`src/rtl/fb_bram_arbiter.sv`:
```
// Frame-buffer BRAM owner: muxes display reads, the fill engine and the pixel writer onto one port.
// Display read data appears exactly 2 cycles after the request; fill and writer grants take effect in the same cycle.
// Display is never stalled; fill stalls while the display requests; the writer's wr_ready is low during a display request or an active fill.
module fb_bram_arbiter #(
    parameter int ROW_W = 7,
    parameter int COL_W = 7,
    parameter int PIX_W = 16
) (
    input  logic                   clk,
    input  logic                   reset,
    input  logic                   disp_req,
    input  logic [ROW_W-1:0]       disp_row,
    input  logic [COL_W-1:0]       disp_col,
    output logic [PIX_W-1:0]       disp_rgb,
    output logic                   disp_valid,
    input  logic                   wr_valid,
    output logic                   wr_ready,
    input  logic [ROW_W-1:0]       wr_row,
    input  logic [COL_W-1:0]       wr_col,
    input  logic [PIX_W-1:0]       wr_data,
    input  logic                   fill_start,
    input  logic [PIX_W-1:0]       fill_color,
    output logic                   fill_busy,
    output logic                   fill_done,
    output logic [ROW_W+COL_W-1:0] ram_addr,
    output logic                   ram_we,
    output logic [PIX_W-1:0]       ram_wdata,
    input  logic [PIX_W-1:0]       ram_rdata
);

    localparam int ADDR_W = ROW_W + COL_W;
    localparam logic [ADDR_W-1:0] LAST_ADDR = '1;

    typedef enum logic {
        ST_IDLE,
        ST_FILL
    } fill_state_t;

    fill_state_t       state_q, state_d;
    logic [ADDR_W-1:0] cnt_q, cnt_d;
    logic [PIX_W-1:0]  color_q, color_d;
    logic              done_d;
    logic              fill_we;
    logic              req_d1;

    // A fill is in progress for the whole time the FSM sits in FILL; the
    // cycle that carries fill_done is already back in IDLE.
    assign fill_busy = (state_q == ST_FILL);

    // Writer only gets the port when neither higher-priority user wants it.
    assign wr_ready = wr_valid & ~disp_req & ~fill_busy;

    // Fill FSM next-state: latch colour on start, step the counter on every
    // cycle the display leaves the port free, leave after the last word.
    always_comb begin
        state_d = state_q;
        cnt_d   = cnt_q;
        color_d = color_q;
        done_d  = 1'b0;
        fill_we = 1'b0;
        case (state_q)
            ST_IDLE: begin
                if (fill_start) begin
                    state_d = ST_FILL;
                    cnt_d   = '0;
                    color_d = fill_color;
                end
            end
            ST_FILL: begin
                if (!disp_req) begin
                    fill_we = 1'b1;
                    cnt_d   = cnt_q + 1'b1;
                    if (cnt_q == LAST_ADDR) begin
                        state_d = ST_IDLE;
                        done_d  = 1'b1;
                    end
                end
            end
            default: state_d = ST_IDLE;
        endcase
    end

    // Fill FSM state, counter, latched colour and the done pulse.
    always_ff @(posedge clk) begin
        if (reset) begin
            state_q   <= ST_IDLE;
            cnt_q     <= '0;
            color_q   <= '0;
            fill_done <= 1'b0;
        end else begin
            state_q   <= state_d;
            cnt_q     <= cnt_d;
            color_q   <= color_d;
            fill_done <= done_d;
        end
    end

    // Grant mux: display > fill > writer; idle port drives all zeros.
    always_comb begin
        ram_addr  = '0;
        ram_we    = 1'b0;
        ram_wdata = '0;
        if (disp_req) begin
            ram_addr = {disp_row, disp_col};
        end else if (fill_we) begin
            ram_addr  = cnt_q;
            ram_we    = 1'b1;
            ram_wdata = color_q;
        end else if (wr_ready) begin
            ram_addr  = {wr_row, wr_col};
            ram_we    = 1'b1;
            ram_wdata = wr_data;
        end
    end

    // Read pipeline: request tag follows the BRAM's one-cycle read, then the
    // returned word is registered; disp_rgb holds between valid pixels.
    always_ff @(posedge clk) begin
        if (reset) begin
            req_d1     <= 1'b0;
            disp_valid <= 1'b0;
            disp_rgb   <= '0;
        end else begin
            req_d1     <= disp_req;
            disp_valid <= req_d1;
            if (req_d1) begin
                disp_rgb <= ram_rdata;
            end
        end
    end

endmodule

```
`config.mk`:
```
export PLATFORM = asap7
export DESIGN_NAME = fb_bram_arbiter
export DESIGN_NICKNAME = d
export VERILOG_FILES = /design/src/rtl/fb_bram_arbiter.sv
export SDC_FILE = /design/constraint.sdc
export NUM_CORES = 1
export LEC_CHECK = 0
export BUFFER_PORTS_ARGS = -buffer_cell BUFx2_ASAP7_75t_R
export CAP_MARGIN = 5
export CORE_MARGIN = 1
export CORE_UTILIZATION = 30
export CORNER = BC
export DETAILED_ROUTE_END_ITERATION = 8
export GPL_TIMING_DRIVEN = 0
export PLACE_DENSITY_LB_ADDON = 0.08
export SETUP_SLACK_MARGIN = 5.0
export SLEW_MARGIN = 20
export SYNTH_ARGS = -nofsm -noshare
export SYNTH_HDL_FRONTEND = slang
export SYNTH_SLANG_ARGS = --single-unit
```
`constraint.sdc`:
```
# times in ps, capacitances in fF
create_clock -name clk -period 200 [get_ports clk]
set_input_delay 20 -clock clk [delete_from_list [all_inputs] [get_ports clk]]
set_output_delay 20 -clock clk [all_outputs]
set_load 2 [all_outputs]
```
======== Yosys cells after proc, flatten, opt, wreduce, memory -nomap -nowiden ========
Index checks and enable logic that the tools add are counted.
word-level totals
  flip-flop bits (word level) ............. 50
  latch bits .............................. 0
  bits in writable memories ............... 0
  bits in read-only memories .............. 0
  bits of input ports ..................... 81
  output and inout port bits .............. 51
  memories kept ........................... 0
operators by class
  add/subtract/negate cells ............... 1
  multiply operators ...................... 0
  div/mod/pow operators ................... 0
  $lt $le $gt $ge ......................... 0
  eq/ne operators ......................... 3
  shifts and indexed selects .............. 0
  mux-type cells .......................... 19
  bitwise operators ....................... 4
  reductions and logical operators ........ 3
operator list
  kind                                           count
  2-to-1 mux 14 bit                              5
  2-to-1 mux 16 bit                              3
  one-hot mux 14 bit (2 select lines)            1
  adder 14 x 1 -> 14 bit, second input constant  1
  equality test 14 bit, second input constant    1
  2-to-1 mux 1 bit                               9
  inequality test 2 bit, second input constant   2
  AND reduction 2 bit                            2
  OR reduction 3 bit                             1
  bitwise AND 1 bit                              2
  NOT 1 bit                                      2
  one-hot mux 1 bit (2 select lines)             1

======== Longest topological paths before layout ========
  depth in word-level cells ............... 6
  gate-level depth with buffers ........... 6

======== Worst setup path before layout ========
OpenSTA, ideal clock, no wires.
  path type ............................... reg2reg
  start ................................... register state_q, in the netlist fill_busy
  end ..................................... register state_q, in the netlist fill_busy
  data arrival time ....................... 187.3 ps
  slack ................................... 2.6 ps
  stages on the path, launching flop included .. 6
  path buffers ............................ 1
  clock period less this slack ............ 197.4 ps
  path through ............................ DFFHQNx1 -> OR5x1 -> BUFx3 -> OR4x2 -> OR3x1 -> OA211x2
on the way
  longest elaborated chain between the ends .. 2
RTL lines
  item                                  RTL line  text
  start: declaration                    39        fill_state_t state_q, state_d;
  start signal: assignment              91        state_q <= state_d;
  NOT 1 bit (no source line)            --
  one-hot mux 1 bit (2 select lines) *  61        case (state_q)
Every way passes the cells marked *; elsewhere a longest branch is shown, timed or not.
A chain may end at the register's enable or synchronous reset.

======== Final worst setup path ========
  start ................................... register state_q, in the netlist fill_busy
  end ..................................... output ram_addr[1]
on the way
  longest elaborated chain between the ends .. 5
  elaborated cells between the ends (all ways) .. 6
  those cells by class .................... mux: 4; bitwise: 2
RTL lines
  item                        RTL line  text
  NOT 1 bit (no source line)  --
  bitwise AND 1 bit           51        assign wr_ready = wr_valid & ~disp_req & ~fill_busy;
  2-to-1 mux 14 bit           109       end else if (wr_ready) begin
  2-to-1 mux 14 bit *         105       end else if (fill_we) begin
  2-to-1 mux 14 bit *         103       if (disp_req) begin
  end: declaration            25        output logic [ROW_W+COL_W-1:0] ram_addr,
Marks and branches as above.

==> reports/metrics.yaml <==
netlist_area_um2: 36.74
grt_max_degree: 16
setup_viol: 35
start_util_pct: 30.88
port_buffers: 130
wl_per_cell_um: 2.056
cts.sinks: 50
synth.distinct_cells: 25
dr_wl_m3_um: 456
die_h_um: 13.07
max_cap_viol_count: 0
min_period_over_period_pct: 104.8
worst-r2r-cell-count: 6
cts.reportedPaths.clkPinSlew_ps: 22
clockBufferDepth: 2
power.share.clock_pct: 25.1
slew_headroom_pct: 85.72
root_buffer: "BUFx4"
yosys_warnings: 1
die-area_um2: 170.7
final_nets: 535
hpwl_um: 804.5
p_sw_w: 0.0002261
synth_nets: 379
fin_util_pct: 43.76
setup.worst_path.end_class: "output port"
worst_pin_slew_ps: 45.68
synth_top_area_share_pct: 39.68
synth.avg_cell_area_um2: 0.1233
post-place-ws_ps: -3.893
p_seq_share_pct: 48.7
ant_nets: 0
ir_worst_vdd_mv: 5.437
synthFlopType: "DFFHQNx1"
violations: "negative setup slack"
drt_iter0_markers: 101
insertion_delay_ps: 44
cts_buffers: 5
slew_violations: 0
hold_viol: 0
synth_top_cell_by_area: "DFFHQNx1"
p_sw_share_pct: 27.26
tns_ps: -236.3
r2r_setup_slack_ps: -9
synthTopCellsByArea: "DFFHQNx1, OA211x2, OR2x2"
ys_ff_latch: 50
leakage_nw: 32.83
seq_area_frac_synth_pct: 39.68
synthCells: 298
arrival_ps: 190
num_antenna_cells: 0
crit_fanout: 5
grt_pass1_wl_mm: 1.603
first_pass_iters: 4
wl_m2_um: 453
worst_clock_skew_ps: 2.844
fin_crit_ps: 209.6
worstHoldStart: "fill_color[12]"
critPathKind: "flop to output port"
min_path_cells: 3
clock.fmax_ghz: 4.770
hold_end: "color_q[12]"
wl_m4_um: 102
final_common_cell: "BUFx2"
core_region_area_um2: 119.0
row_count: 40
vias: 3497
final_cell_mix: "BUFx2, INVx1, DFFHQNx1"
gp_congestion: 0.5247
layout_setup_ws_ps: -9.644
crit_required_ps: 180
viasPerCell: 6.536
r2r-end: "fill_busy"
htree_levels: 2
ioPinCount: 132
async_flop_share_pct: 0
rsz0062_at_grt: "true"
start_kind: "flop"
syn_to_final_growth_pct: 41.70
finalPower_w: 0.0008293
powerDensity_nw_per_um2: 15930
hp-class: "input port to flop"
grt_pass1_vias: 3257
p_comb_share_pct: 26.2
status: "complete, but fails checks"
die_w_um: 13.07
fillerInstances: 668
reg2reg_from: "fill_busy"
grtUsageTotal_pct: 7.587
p_int_w: 0.0006032
cts_tree: "done"
drive_above_1_share_pct: 61.76
overflow: 0
routed_wl_mm: 1.100
drc_errors: 0
-- cell usage after synthesis, drive strengths merged (2+ instances only) --
| master | count |
|---|---|
| OR3 | 4 |
| AO21 | 6 |
| NOR2 | 7 |
| DFFHQN | 50 |
| OAI21 | 2 |
| AO32 | 16 |
| AND2 | 8 |
| OR2 | 33 |
| INV | 54 |
| NAND2 | 3 |
| OR4 | 7 |
| BUF | 24 |
| OA21 | 18 |
| OA211 | 35 |
| OR5 | 3 |
| AO22 | 2 |
| AO221 | 13 |
| AND3 | 9 |
-- cell families (layout without fill, tap and decap cells) --
family / after synthesis / in the layout / share of synthesized area (%)
buffers and inverters: 78 / 235 / 11.43
AO/OA/AOI/OAI: 94 / 94 / 30.00
AND/OR/NAND/NOR: 76 / 76 / 18.89
flip-flops: 50 / 50 / 39.68
-- state kept, by name, indices dropped and copies added, names as in the netlist --
register	count
fill_busy	1
color_q	16
disp_rgb	16
cnt_q	14
disp_valid	1
fill_done	1
req_d1	1
-- per-layer routing --
metal	vias up	track usage (%)	part of all wire [%]
M1	1359	-	-
M2	1808	17.81	41
M3	239	13.32	41
M4	91	2.548	9.3
M5	0	3.860	8.0
M6	0	0	0
M7	-	0	0
-- cell type report --
type	count	area [µm²]	share of cell area, %
Tap cell	80	2.333	4.481
Sequential cell	50	14.59	28.03
Inverter	54	2.391	4.593
Multi-Input combinational cell	170	18.09	34.75
Buffer	24	2.245	4.313
Clock inverter	1	0.07290	0.1400
Clock buffer	7	0.6998	1.344
Timing Repair Buffer	149	11.63	22.35
-- stage by stage --
stage                     hold WS, ps  cell area, µm²  instances
final                           9.918           52.07        535
after global routing            8.573           52.07        535
after CTS                       9.642           51.61        531
after detailed placement        36.67           48.57        508
after global placement          36.62           48.57        508
after floorplan                 15.21           36.76        298
-- power by group through the flow --
stage	clock, W	sequential (W)	combinational, W
floorplan	0	0.000418	0.000117
detailed placement	0	0.000418	0.000195
global route	0.000221	0.000404	0.000228
CTS	0.000212	0.000404	0.000216
global placement	0	0.000418	0.000195
finish	0.000208	0.000404	0.000217
-- worst max-delay path by stage --
| stage | startpoint | end | slack [ps] | depth (start not counted) |
|---|---|---|---|---|
| after floorplan | fill_busy | fill_busy | 6 | 5 |
| after global placement | fill_busy | fill_busy | -3 | 5 |
| after detailed placement | fill_busy | fill_busy | -4 | 5 |
| after CTS | fill_busy | ram_addr[7] | -10 | 5 |
| after global routing | fill_busy | ram_addr[6] | -17 | 5 |
| final | fill_busy | ram_addr[1] | -10 | 5 |
-- worst max-delay path: stages (launching register included) --
cell	delay, ps
DFFHQNx2	54
BUFx6f	17
NOR2x2	14
BUFx6f	17
AO222x2	27
BUFx3	14
-- what timing repair did --
action                                  in CTS  in global routing
hold buffers                                 4                  0
pin swaps                                   27                  6
cloned                                       4                  1
endpoints found under the setup margin      35                 38
setup buffers                                7                  3
hold endpoints to repair                     4                  0
resized for setup                           51                  4
Power figures use the tool's default switching activity.
